$ cat src/rtl/mem_bus_bridge_if.sv
// Data-bus handshake bundle between the load/store bridge and memory.
// The bridge drives requests; the memory side returns ack and read data.
interface mem_bus_bridge_if;
    logic        bus_req;
    logic        bus_we;
    logic [31:0] bus_addr;
    logic [31:0] bus_wdata;
    logic [3:0]  bus_wstrb;
    logic        bus_ack;
    logic [31:0] bus_rdata;
    logic        bus_err;

    modport master (
        output bus_req,
        output bus_we,
        output bus_addr,
        output bus_wdata,
        output bus_wstrb,
        output bus_err,
        input  bus_ack,
        input  bus_rdata
    );

    modport slave (
        input  bus_req,
        input  bus_we,
        input  bus_addr,
        input  bus_wdata,
        input  bus_wstrb,
        input  bus_err,
        output bus_ack,
        output bus_rdata
    );
endinterface

$ cat src/rtl/mem_bus_bridge.sv
// Memory-stage load/store sequencer onto a req/ack bus (IDLE -> BUSY -> DONE).
// Optional LSU_TIMEOUT_EN adds a BUSY watchdog with a sticky bus_err flag.
module mem_bus_bridge #(
    parameter int unsigned TIMEOUT_CYCLES = 255,
    parameter logic [31:0] ERR_DATA       = 32'hDEADBEEF
) (
    input  logic              clk,
    input  logic              reset,
    input  logic              mem_readM,
    input  logic              mem_writeM,
    input  logic              store_typeM,
    input  logic [31:0]       addrM,
    input  logic [31:0]       wdataM,
    output logic [31:0]       read_dataM,
    output logic              stall_mem,
    mem_bus_bridge_if.master  bus
);

    typedef enum logic [1:0] {
        IDLE = 2'd0,
        BUSY = 2'd1,
        DONE = 2'd2
    } state_t;

    if (TIMEOUT_CYCLES < 1) begin : g_bad_cfg
        $error("mem_bus_bridge: TIMEOUT_CYCLES must be at least 1");
    end

    state_t      state_q, state_d;
    logic        req_q, req_d;
    logic        we_q, we_d;
    logic [31:0] addr_q, addr_d;
    logic [31:0] wdata_q, wdata_d;
    logic [3:0]  wstrb_q, wstrb_d;
    logic [31:0] rdata_q, rdata_d;
    logic        access;
    logic        timeout;

`ifdef LSU_TIMEOUT_EN
    localparam int unsigned CW = $clog2(TIMEOUT_CYCLES + 1);

    logic [CW-1:0] cnt_q, cnt_d;
    logic          err_q, err_d;

    // Fires on the TIMEOUT_CYCLES-th BUSY cycle that still has no ack.
    assign timeout = (cnt_q == CW'(TIMEOUT_CYCLES - 1));
    assign bus.bus_err = err_q;
`else
    assign timeout = 1'b0;
    assign bus.bus_err = 1'b0;
`endif

    assign access    = mem_readM | mem_writeM;
    assign stall_mem = access & (state_q != DONE);

    assign read_dataM    = rdata_q;
    assign bus.bus_req   = req_q;
    assign bus.bus_we    = we_q;
    assign bus.bus_addr  = addr_q;
    assign bus.bus_wdata = wdata_q;
    assign bus.bus_wstrb = wstrb_q;

    always_comb begin
        state_d = state_q;
        req_d   = req_q;
        we_d    = we_q;
        addr_d  = addr_q;
        wdata_d = wdata_q;
        wstrb_d = wstrb_q;
        rdata_d = rdata_q;
`ifdef LSU_TIMEOUT_EN
        cnt_d   = cnt_q;
        err_d   = err_q;
`endif
        unique case (state_q)
            IDLE: begin
                if (access) begin
                    state_d = BUSY;
                    req_d   = 1'b1;
                    we_d    = mem_writeM;
                    addr_d  = {addrM[31:2], 2'b00};
`ifdef LSU_TIMEOUT_EN
                    cnt_d   = '0;
`endif
                    if (!mem_writeM) begin
                        wstrb_d = 4'b0000;
                        wdata_d = '0;
                    end else if (store_typeM) begin
                        wstrb_d = 4'b0001 << addrM[1:0];
                        wdata_d = {4{wdataM[7:0]}};
                    end else begin
                        wstrb_d = 4'b1111;
                        wdata_d = wdataM;
                    end
                end
            end
            BUSY: begin
                // Ack wins over a watchdog expiry in the same cycle.
                if (bus.bus_ack) begin
                    state_d = DONE;
                    req_d   = 1'b0;
                    if (!we_q) rdata_d = bus.bus_rdata;
                end else if (timeout) begin
                    state_d = DONE;
                    req_d   = 1'b0;
                    if (!we_q) rdata_d = ERR_DATA;
`ifdef LSU_TIMEOUT_EN
                    err_d   = 1'b1;
`endif
                end else begin
`ifdef LSU_TIMEOUT_EN
                    cnt_d   = cnt_q + 1'b1;
`endif
                end
            end
            DONE: begin
                state_d = IDLE;
            end
            default: begin
                state_d = IDLE;
                req_d   = 1'b0;
            end
        endcase
    end

    always_ff @(posedge clk or posedge reset) begin
        if (reset) begin
            state_q <= IDLE;
            req_q   <= 1'b0;
            we_q    <= 1'b0;
            addr_q  <= '0;
            wdata_q <= '0;
            wstrb_q <= '0;
            rdata_q <= '0;
`ifdef LSU_TIMEOUT_EN
            cnt_q   <= '0;
            err_q   <= 1'b0;
`endif
        end else begin
            state_q <= state_d;
            req_q   <= req_d;
            we_q    <= we_d;
            addr_q  <= addr_d;
            wdata_q <= wdata_d;
            wstrb_q <= wstrb_d;
            rdata_q <= rdata_d;
`ifdef LSU_TIMEOUT_EN
            cnt_q   <= cnt_d;
            err_q   <= err_d;
`endif
        end
    end

endmodule

$ cat src/flat_wrapper.sv
// flat-port wrapper written by rule: the top's interface ports become plain ports
module mem_bus_bridge_flat 
#(
    parameter int unsigned TIMEOUT_CYCLES = 255,
    parameter logic [31:0] ERR_DATA       = 32'hDEADBEEF
)
  (clk, reset, mem_readM, mem_writeM, store_typeM, addrM, wdataM, read_dataM, stall_mem, bus_bus_req, bus_bus_we, bus_bus_addr, bus_bus_wdata, bus_bus_wstrb, bus_bus_err, bus_bus_ack, bus_bus_rdata);
  mem_bus_bridge_if bus_i ();
  input  logic clk;
  input  logic reset;
  input  logic mem_readM;
  input  logic mem_writeM;
  input  logic store_typeM;
  input  logic [31:0] addrM;
  input  logic [31:0] wdataM;
  output logic [31:0] read_dataM;
  output logic stall_mem;
  output wire logic [$bits(bus_i.bus_req)-1:0] bus_bus_req;
  output wire logic [$bits(bus_i.bus_we)-1:0] bus_bus_we;
  output wire logic [$bits(bus_i.bus_addr)-1:0] bus_bus_addr;
  output wire logic [$bits(bus_i.bus_wdata)-1:0] bus_bus_wdata;
  output wire logic [$bits(bus_i.bus_wstrb)-1:0] bus_bus_wstrb;
  output wire logic [$bits(bus_i.bus_err)-1:0] bus_bus_err;
  input wire logic [$bits(bus_i.bus_ack)-1:0] bus_bus_ack;
  input wire logic [$bits(bus_i.bus_rdata)-1:0] bus_bus_rdata;
  assign bus_bus_req = bus_i.bus_req;
  assign bus_bus_we = bus_i.bus_we;
  assign bus_bus_addr = bus_i.bus_addr;
  assign bus_bus_wdata = bus_i.bus_wdata;
  assign bus_bus_wstrb = bus_i.bus_wstrb;
  assign bus_bus_err = bus_i.bus_err;
  assign bus_i.bus_ack = bus_bus_ack;
  assign bus_i.bus_rdata = bus_bus_rdata;
  mem_bus_bridge #(.TIMEOUT_CYCLES(TIMEOUT_CYCLES), .ERR_DATA(ERR_DATA)) u_core (.clk(clk), .reset(reset), .mem_readM(mem_readM), .mem_writeM(mem_writeM), .store_typeM(store_typeM), .addrM(addrM), .wdataM(wdataM), .read_dataM(read_dataM), .stall_mem(stall_mem), .bus(bus_i));
endmodule
$ cat config.mk
export PLATFORM = ihp-sg13g2
export DESIGN_NAME = mem_bus_bridge_flat
export DESIGN_NICKNAME = d
export VERILOG_FILES = /design/src/rtl/mem_bus_bridge_if.sv /design/src/rtl/mem_bus_bridge.sv /design/src/flat_wrapper.sv
export SDC_FILE = /design/constraint.sdc
export NUM_CORES = 1
export LEC_CHECK = 0
export BUFFER_PORTS_ARGS = -buffer_cell sg13g2_buf_2
export CORE_MARGIN = 25
export CORE_UTILIZATION = 50
export CTS_BUF_LIST = sg13g2_buf_4
export CTS_CLUSTER_DIAMETER = 80
export CTS_CLUSTER_SIZE = 6
export DETAILED_ROUTE_END_ITERATION = 12
export GPL_ROUTABILITY_DRIVEN = 0
export GPL_TIMING_DRIVEN = 0
export PLACE_DENSITY = 0.84
export SYNTH_ARGS = -nofsm -noshare
export SYNTH_HDL_FRONTEND = slang
export SYNTH_SLANG_ARGS = --single-unit
$ cat constraint.sdc
create_clock -name clk -period 4.3 [get_ports clk]
set_input_delay 0.86 -clock clk [delete_from_list [all_inputs] [get_ports clk]]
set_output_delay 0.86 -clock clk [all_outputs]
set_load 0.01 [all_outputs]
==> summary.txt, run 1 <==
critical path launch point type = input pin
initial antenna violation count = 0
cells after synthesis = 340
setup violation total in the final timing report = 0
crit path max fanout = 7
CP Class = in2out
WL per Instance = 33.6 um
fin crit period = 2.14 ns
RSZ-0062 raised after global routing = no
NetSw = 881 uW
cts repair resizes = 0
failing checks = max-fanout violations
sequential share of power = 0.582
Pins Over Slew Limit = 0
Most common cell on crit path = buf_2
CTS Buffer Depth = 2
antenna cells = 0
Multi-input gate area = 0.00238 sq mm
Final nets = 698
top cells by area, synth = dfrbpq_1 63%, mux2_1 20%, o21ai_1 4.8%
Core Area = 0.0151 sq mm
Final ANT Viol Nets = 0
Final Cycle Share = 0.497
Pwr Density = 341 mW/mm^2
CTS hold repair buffers = 0
CP endpoint kind = output port
Top delay family on crit path = buffers and inverters
Mean Syn Cell Area = 23.2 sq um
H-tree Lvls = 4
FMAX = 0.468 GHz
Reg clk slew, reported paths = 0.05 ns
die width = 175 um
Slew @ Worst Pin = 0.424 ns
Setup Total Neg Slack = 0 ns
most common cell in the netlist = dfrbpq_1
sequential-to-total area share from yosys stat = 0.635
fillcell total = 698
Vias = 3463
DRT iter0 DRCs = 137
register area = 0.00500 sq mm
Sw Share = 0.252
Worst path slowest cell = nor2_2
die area = 0.0308 sq mm
Synth top area share = 0.635
Post-CTS Setup Inserts = 0
Comb power frac = 0.315
Synth Warn # = 1
share of cells above drive strength 1 = 0.387
Clk network pwr share = 0.103
max-fanout violation count = 1
Cell Chain, Critical Path = buf_2 > nor2_2 > a21oi_1 > buf_2
Final Cell Area = 0.0103 sq mm
drt drc = 0
internal power = 2620 uW
Max Cap Viol = 0
first-pass GRT wire length = 29500 um
TritonRoute pass-1 iters = 4
GR Util All Layers = 0.0875
Vias/cell = 5.73
CTS tree = built
Worst Hold Class = reg2reg
gr ovfl total = 0
CTS buffer count = 17
Critical Path Max Stage Delay = 0.14 ns
Util after Layout = 0.680
Critical Path AT = 1.28 ns
Synth Register Bits = 102
initial core utilization = 0.522
Die Y-Extent = 175 um
cell taking the most area after synthesis = dfrbpq_1
Critical Path RT = 3.44 ns
commonest cells in the netlist = 102 x dfrbpq_1, 86 x mux2_1, 42 x o21ai_1
WP buf/inv = 2
clock tree root driver cell = buf_4
Worst R2R Setup Slack = 2.70 ns
Clock Latency Late Sink = 0.29 ns
Primary FF master, synth = dfrbpq_1
clk_skew = 0.00438 ns
IO Port Bufs = 200
FP Rows = 32
area of placed instances = 0.00996 sq mm
Slew headroom = 0.831
Leak = 0.377 uW
status = finished, violations left
tapcell count = 0
area grow syn2layout = 30.3%
Min Hold Slack = 0.301 ns
Total Wirelength = 20300 um
Unique masters post-synth = 19
Num Clock Sinks = 102
largest net degree at the start of global routing = 17
Final Hold Vio Count = 0
Cell Area, Synth = 0.00787 sq mm
dpl hpwl = 17000 um
vias in the first global route = 3718
num ports = 206
VDD IR max = 0.00379 V
-- per-layer routing --
| metal | GRT usage | vias up | routed length [um] |
|---|---|---|---|
| Metal2 | 0.202 | 1663 | 10100 |
| Metal5 | 0 | - | 21 |
| Metal1 | - | 1764 | - |
| Metal4 | 0 | 2 | 127 |
| Metal3 | 0.153 | 34 | 10100 |
-- metrics by stage --
stage          std cells  setup WS [ns]  total power [uW]
4_1_cts              604           2.16              3530
6_report             604           2.16              3500
3_5_place_dp         577           2.04              3160
3_3_place_gp         542          0.888              3100
2_1_floorplan        342           1.48              2600
5_1_grt              604           2.13              3670
-- logic make-up (layout without fill, tap and decap cells) --
group	count (synthesis)	in the layout	synth area share
compound gates	49	49	0.0574
buf+inv	62	324	0.0620
flops	102	102	0.635
mux	86	86	0.198
other cells	1	3	0.000922
simple gates	40	40	0.0470
-- layout make-up --
cell class	count	area share
Clock inverter	10	0.00531
Tie cell	3	0.00212
Inverter	39	0.0212
Multi-Input combinational cell	175	0.232
Clock buffer	17	0.0241
Sequential cell	102	0.487
Buffer	23	0.0264
Timing Repair Buffer	235	0.202
-- tightest hold or removal path: stages, from the launching register on --
cell and delay, ns:
dfrbpq_1 0.18, inv_1 0.03, o21ai_1 0.05
-- flip-flops by register name, summed over array words and instances (netlist names) --
register	cells
u_core.bus.bus_wstrb	4
u_core.bus.bus_we	1
u_core.bus.bus_req	1
u_core.state_q	2
u_core.bus.bus_addr	30
u_core.bus.bus_wdata	32
u_core.read_dataM	32
-- layout by cell type, fill, tap and decap left out --
cell,Yosys,final
nand3_1,32,32
nor2_1,3,3
o21ai_1,42,42
buf_4,1,18
dfrbpq_1,102,102
buf_2,8,208
inv_4,1,1
nor4_2,1,1
tielo,1,3
a21o_1,2,2
nor2_2,1,1
buf_8,5,5
mux2_1,86,86
inv_1,38,48
buf_1,9,44
or2_1,1,1
and2_1,1,1
nand2_1,1,1
a21oi_1,5,5
-- power groups by stage --
stage	logic, uW	clock network [uW]	registers, uW
floorplan	477	0	2120
global route	1190	407	2070
global placement	1060	0	2050
finish	1100	361	2040
CTS	1120	371	2040
detailed placement	1110	0	2050
-- final timing paths --
kind,startpoint,end,cells after the start
worst max-delay path,mem_writeM,stall_mem,4
min in group asynchronous,reset,u_core.bus.bus_wdata[29],3
worst max register to register,u_core.state_q[1],u_core.bus.bus_addr[3],7
worst min register to register,u_core.bus.bus_wdata[30],u_core.bus.bus_wdata[30],2
worst min-delay path,u_core.bus.bus_wdata[30],u_core.bus.bus_wdata[30],2
max in group asynchronous,reset,u_core.read_dataM[18],6
(Power assumes the default switching activity.)
==> run 2: changes to the inputs <==
==> constraint.sdc (replaced) <==
create_clock -name clk -period 2.1 [get_ports clk]
set_input_delay 0.42 -clock clk [delete_from_list [all_inputs] [get_ports clk]]
set_output_delay 0.42 -clock clk [all_outputs]
set_load 0.01 [all_outputs]
==> run 2 against run 1 <==
The flow still finishes with violations (max-fanout violations). Clock power increased by 100%. Count of clock-buffer cells in the layout did not move. Cell area barely moved. Final cell count down 0.17%. Register-to-register slack lost 2.2 ns. Non-clock buffer count decreased by 1. Critical path type is now reg2reg. Largest cell class unchanged. Highest routed layer is now Metal4.
==> summary.txt, run 2 (synthesized netlist as in run 1, its figures left out) <==
status = finished, violations left
failing checks = max-fanout violations
area grow syn2layout = 30.2% (about the same)
most frequent cells in the layout = 208 x buf_2, 102 x dfrbpq_1, 86 x mux2_1
dpl hpwl = 16900 um (-0.93%)
Min Hold Slack = 0.291 ns (-0.0104 ns)
drt drc = 0 (unchanged)
fillcell total = 699 (+0.14%)
Die Y-Extent = 175 um (unchanged)
CTS buffer count = 17 (unchanged)
WP buf/inv = 4 (+2)
Critical Path AT = 1.74 ns (+0.46 ns)
RSZ-0062 raised after global routing = no
CTS hold repair buffers = 0 (unchanged)
commonest non-fill, non-tap cell in the layout = buf_2
critical path launch point type = flip-flop
Total Wirelength = 20100 um (-1.1%)
share of cells above drive strength 1 = 0.390 (+0.00230)
Slew headroom = 0.829 (-0.00255)
GR Util All Layers = 0.0857 (-0.00181)
hold path cells = 2 (unchanged)
Final nets = 697 (-0.14%)
Final Hold Vio Count = 0 (unchanged)
Reg2Reg Depth = 7 (unchanged)
Multi-input gate area = 0.00238 sq mm (unchanged)
first-pass GRT wire length = 29000 um (-1.4%)
CP Class = reg2reg
crit path max fanout = 8 (+1)
DRT iter0 DRCs = 149 (+8.8%)
register area = 0.00500 sq mm (unchanged)
Top delay family on crit path = buffers and inverters
Pins Over Slew Limit = 0 (unchanged)
Setup Total Neg Slack = 0 ns (unchanged)
CTS tree = built
IO Port Bufs = 200 (unchanged)
fin crit period = 1.57 ns
Leak = 0.379 uW (+0.41%)
Most common cell on crit path = buf_1
Clock Latency Late Sink = 0.29 ns (about the same)
Util after Layout = 0.679 (about the same)
CTS Buffer Depth = 2 (unchanged)
CP endpoint kind = flip-flop
FMAX = 0.638 GHz
initial core utilization = 0.522 (unchanged)
initial antenna violation count = 0 (unchanged)
Worst R2R Setup Slack = 0.53 ns (-2.17 ns)
gr ovfl total = 0 (unchanged)
Core Area = 0.0151 sq mm (unchanged)
largest net degree at the start of global routing = 17 (unchanged)
Power Total = 7140 uW (+100%)
Reg clk slew, reported paths = 0.05 ns (about the same)
Post-CTS Setup Inserts = 0 (unchanged)
Max Cap Viol = 0 (unchanged)
max-fanout violation count = 1 (unchanged)
Vias/cell = 5.62 (-1.9%)
clock tree root driver cell = buf_4
antenna cells = 0 (unchanged)
setup violation total in the final timing report = 0 (unchanged)
Cell Chain, Critical Path = or2_1 > nor2_1 > buf_4 > buf_1 > buf_8 > buf_1 > mux2_1
cts repair resizes = 0 (unchanged)
Critical Path RT = 2.27 ns (-1.17 ns)
Worst path slowest cell = buf_1
die width = 175 um (unchanged)
VDD IR max = 0.0152 V (+300%)
die area = 0.0308 sq mm (unchanged)
Slew @ Worst Pin = 0.430 ns (+0.00640 ns)
clk_skew = 0.00606 ns (+0.00169 ns)
num ports = 206 (unchanged)
FP Rows = 32 (unchanged)
vias in the first global route = 3668 (-1.3%)
H-tree Lvls = 4 (unchanged)
Critical Path Max Stage Delay = 0.24 ns (+0.10 ns)
tapcell count = 0 (unchanged)
Vias = 3391 (-2.1%)
Pwr Density = 696 mW/mm^2 (+100%)
Final Cycle Share = 0.746
Crit path depth = 7 (+3)
Final ANT Viol Nets = 0 (unchanged)
Worst Hold Class = in2reg
WL per Instance = 33.3 um (-0.96%)
TritonRoute pass-1 iters = 4 (unchanged)
Num Clock Sinks = 102 (unchanged)
## run 2: changes by cell type in the layout (fill, tap and decap cells not counted), sizes merged
cell / before / now
buf: 275 / 274
## run 2: worst paths after layout
kind	startpoint	endpoint
max	u_core.state_q[1]	u_core.bus.bus_addr[4]
min	bus_bus_ack	u_core.state_q[1]
max reg2reg	u_core.state_q[1]	u_core.bus.bus_addr[4]
min reg2reg	u_core.bus.bus_wstrb[3]	u_core.bus.bus_wstrb[3]
max in group asynchronous	reset	u_core.bus.bus_wdata[20]
min in group asynchronous	reset	u_core.bus.bus_addr[7]
## run 2: layout make-up
type	instances	area share
Inverter	39	0.0214
Clock inverter	10	0.00531
Tie cell	3	0.00212
Multi-Input combinational cell	175	0.232
Clock buffer	17	0.0241
Sequential cell	102	0.487
Buffer	23	0.0264
Timing Repair Buffer	234	0.201
## run 2: routing by layer
metal | global-route usage | wire, um | vias to the layer above
Metal1 | - | - | 1753
Metal2 | 0.203 | 10300 | 1569
Metal5 | 0 | 0 | -
Metal4 | 0 | 260 | 0
Metal3 | 0.146 | 9560 | 69
## run 2: metrics by stage
step | setup WS [ns] | cell area, sq um | instances
6_report | 0.532 | 10300 | 603
5_1_grt | 0.414 | 10300 | 603
4_1_cts | 0.524 | 10300 | 603
3_5_place_dp | 0.291 | 9950 | 576
3_3_place_gp | 0.214 | 9710 | 542
2_1_floorplan | 0.580 | 7890 | 342
## run 2: power breakdown
group	internal, uW	switching [uW]
logic	1170	1060
registers	3870	306
clock network	311	410
total	5360	1780
==> run 3: changes to the inputs <==
--- a/config.mk
+++ b/config.mk
@@ -7,14 +7,14 @@
 export LEC_CHECK = 0
 export BUFFER_PORTS_ARGS = -buffer_cell sg13g2_buf_2
 export CORE_MARGIN = 25
-export CORE_UTILIZATION = 50
+export CORE_UTILIZATION = 45
 export CTS_BUF_LIST = sg13g2_buf_4
 export CTS_CLUSTER_DIAMETER = 80
 export CTS_CLUSTER_SIZE = 6
 export DETAILED_ROUTE_END_ITERATION = 12
 export GPL_ROUTABILITY_DRIVEN = 0
 export GPL_TIMING_DRIVEN = 0
-export PLACE_DENSITY = 0.84
+export PLACE_DENSITY = 0.8
 export SYNTH_ARGS = -nofsm -noshare
 export SYNTH_HDL_FRONTEND = slang
 export SYNTH_SLANG_ARGS = --single-unit
==> constraint.sdc (replaced) <==
create_clock -name clk -period 1.4 [get_ports clk]
set_input_delay 0.28 -clock clk [delete_from_list [all_inputs] [get_ports clk]]
set_output_delay 0.28 -clock clk [all_outputs]
set_load 0.01 [all_outputs]
==> run 3 against run 2 <==
The flow still finishes with violations (max-fanout violations). Critical path type unchanged. Die area increased by 7.9%. Hold slack got worse by 0.13 ns. Sequential power increased by 50%. Final cell count increased by 0.33%. Cell area increased by 0.44%. Largest cell class unchanged. First-iteration DRC count decreased by 6.0%. Sequential share of layout area decreased by 0.21 points.
==> summary.txt, run 3 (synthesized netlist as in run 1, its figures left out) <==
status = finished, violations left
failing checks = max-fanout violations
Vias/cell = 5.63 (about the same)
GR Util All Layers = 0.0815 (-0.00425)
Worst Hold Class = in2reg
Max Cap Viol = 0 (unchanged)
die width = 182 um (+3.9%)
die area = 0.0332 sq mm (+7.9%)
initial core utilization = 0.466 (-0.0558)
Power Total = 10800 uW (+51%)
Final ANT Viol Nets = 0 (unchanged)
gr ovfl total = 0 (unchanged)
Final Hold Vio Count = 0 (unchanged)
most frequent cells in the layout = 210 x buf_2, 102 x dfrbpq_1, 86 x mux2_1
Top delay family on crit path = buffers and inverters
share of cells above drive strength 1 = 0.397 (+0.00698)
Pwr Density = 1050 mW/mm^2 (+50%)
FMAX = 0.771 GHz (+21%)
Critical Path Max Stage Delay = 0.23 ns (about the same)
commonest non-fill, non-tap cell in the layout = buf_2
WL per Instance = 33.5 um (+0.66%)
DRT iter0 DRCs = 140 (-6.0%)
tapcell count = 0 (unchanged)
CTS buffer count = 17 (unchanged)
setup violation total in the final timing report = 0 (unchanged)
clock tree root driver cell = buf_4
Slew @ Worst Pin = 0.288 ns (-0.142 ns)
Clock Latency Late Sink = 0.29 ns (about the same)
register area = 0.00500 sq mm (unchanged)
Reg clk slew, reported paths = 0.05 ns (about the same)
area grow syn2layout = 30.8%
Worst path slowest cell = dfrbpq_1
Slew headroom = 0.885 (+0.0565)
Final Cycle Share = 0.926 (+0.180)
Most common cell on crit path = buf_4
Setup WS post-layout = 0.103 ns (-0.429 ns)
num ports = 206 (unchanged)
FP Rows = 34 (+6.3%)
Cell Chain, Critical Path = or2_1 > nor2_2 > buf_4 > buf_4 > buf_8 > buf_2 > mux2_1
largest net degree at the start of global routing = 17 (unchanged)
CTS Buffer Depth = 2 (unchanged)
Leak = 0.483 uW (+27%)
clk_skew = 0.00767 ns (+0.00161 ns)
Critical Path AT = 1.47 ns (-0.27 ns)
IO Port Bufs = 200 (unchanged)
Multi-input gate area = 0.00239 sq mm (+0.15%)
Final nets = 699 (+0.29%)
Metal4 Wirelength = 106 um (-59%)
Metal3 WL = 9930 um (+3.9%)
CP endpoint kind = flip-flop
Total Wirelength = 20300 um (+1.0%)
Core Area = 0.0169 sq mm (+12%)
dpl hpwl = 17000 um (+0.94%)
Pins Over Slew Limit = 0 (unchanged)
crit path max fanout = 8 (unchanged)
initial antenna violation count = 0 (unchanged)
critical path launch point type = flip-flop
RSZ-0062 raised after global routing = no
max-fanout violation count = 1 (unchanged)
fillcell total = 858 (+23%)
wire length on Metal2 = 10200 um (-0.18%)
H-tree Lvls = 4 (unchanged)
CTS tree = built
VDD IR max = 0.0124 V (-18%)
Num Clock Sinks = 102 (unchanged)
first-pass GRT wire length = 29500 um (+1.5%)
TritonRoute pass-1 iters = 5 (+1)
antenna cells = 0 (unchanged)
Die Y-Extent = 182 um (+3.9%)
Vias = 3405 (+0.41%)
area of placed instances = 0.00996 sq mm (about the same)
drt drc = 0 (unchanged)
fin crit period = 1.30 ns (-0.271 ns)
vias in the first global route = 3758 (+2.5%)
CP Class = reg2reg
Final Cell Area = 0.0103 sq mm (+0.44%)
Critical Path RT = 1.58 ns (-0.69 ns)
pre-CTS WS = -0.299 ns (-0.589 ns)
WP buf/inv = 4 (unchanged)
[run 3: changes by cell type in the layout (fill, tap and decap cells not counted)]
| cell | previous run | this run |
|---|---|---|
| buf_1 | 43 | 41 |
| buf_2 | 208 | 210 |
| buf_4 | 18 | 19 |
| buf_8 | 5 | 6 |
| nor2_1 | 3 | 2 |
| nor2_2 | 1 | 2 |
[run 3: worst register-to-register path, delay by kind of cell (launching register included)]
kind	cells	stage delay, ns
buffers and inverters	4	0.50
AND/OR/NAND/NOR	2	0.28
flip-flops	1	0.23
multiplexers	1	0.19
[run 3: worst paths after layout]
kind,slack (ns),cells past startpoint,start,endpoint
min in group asynchronous,0.52,4,reset,u_core.bus.bus_addr[9]
hold / removal,0.16,2,bus_bus_ack,u_core.state_q[1]
hold reg to reg,0.30,2,u_core.bus.bus_wstrb[3],u_core.bus.bus_wstrb[3]
setup / recovery,0.10,7,u_core.state_q[0],u_core.bus.bus_addr[3]
max in group asynchronous,0.37,6,reset,u_core.read_dataM[1]
setup reg to reg,0.10,7,u_core.state_q[0],u_core.bus.bus_addr[3]
[run 3: timing repair]
| item | CTS | global route |
|---|---|---|
| hold buffers | 0 | 0 |
| cloned | 0 | 0 |
| pin swaps | 1 | 0 |
| gates resized for setup | 4 | 1 |
| setup buffers | 1 | 0 |
| setup endpoints to repair | 64 | 26 |
[run 3: stage by stage]
step	instances	setup TNS, ns	util	hold WS [ns]
2_1_floorplan	342	0	-	0.296
5_1_grt	605	0	0.609	0.117
3_5_place_dp	577	-10.91	0.589	0.286
3_3_place_gp	542	-31.39	0.574	0.284
4_1_cts	605	0	0.609	0.143
6_report	605	0	0.609	0.162
[run 3: cell type report]
type	instances	area share
Clock buffer	17	0.0240
Timing Repair Buffer	236	0.204
Clock inverter	10	0.00529
Inverter	39	0.0213
Tie cell	3	0.00211
Sequential cell	102	0.485
Multi-Input combinational cell	175	0.232
Buffer	23	0.0263
[run 3: where the power goes]
| part | total [uW] | internal (uW) | switching [uW] |
|---|---|---|---|
| Sequential | 6250 | 5810 | 447 |
| Clock | 1110 | 466 | 641 |
| Combinational | 3420 | 1790 | 1640 |
| Total | 10800 | 8060 | 2720 |
[run 3: per-layer routing]
| metal | global-route usage | part of all wire |
|---|---|---|
| Metal5 | 0 | 0 |
| Metal4 | 0 | 0.0052 |
| Metal3 | 0.141 | 0.49 |
| Metal2 | 0.190 | 0.51 |
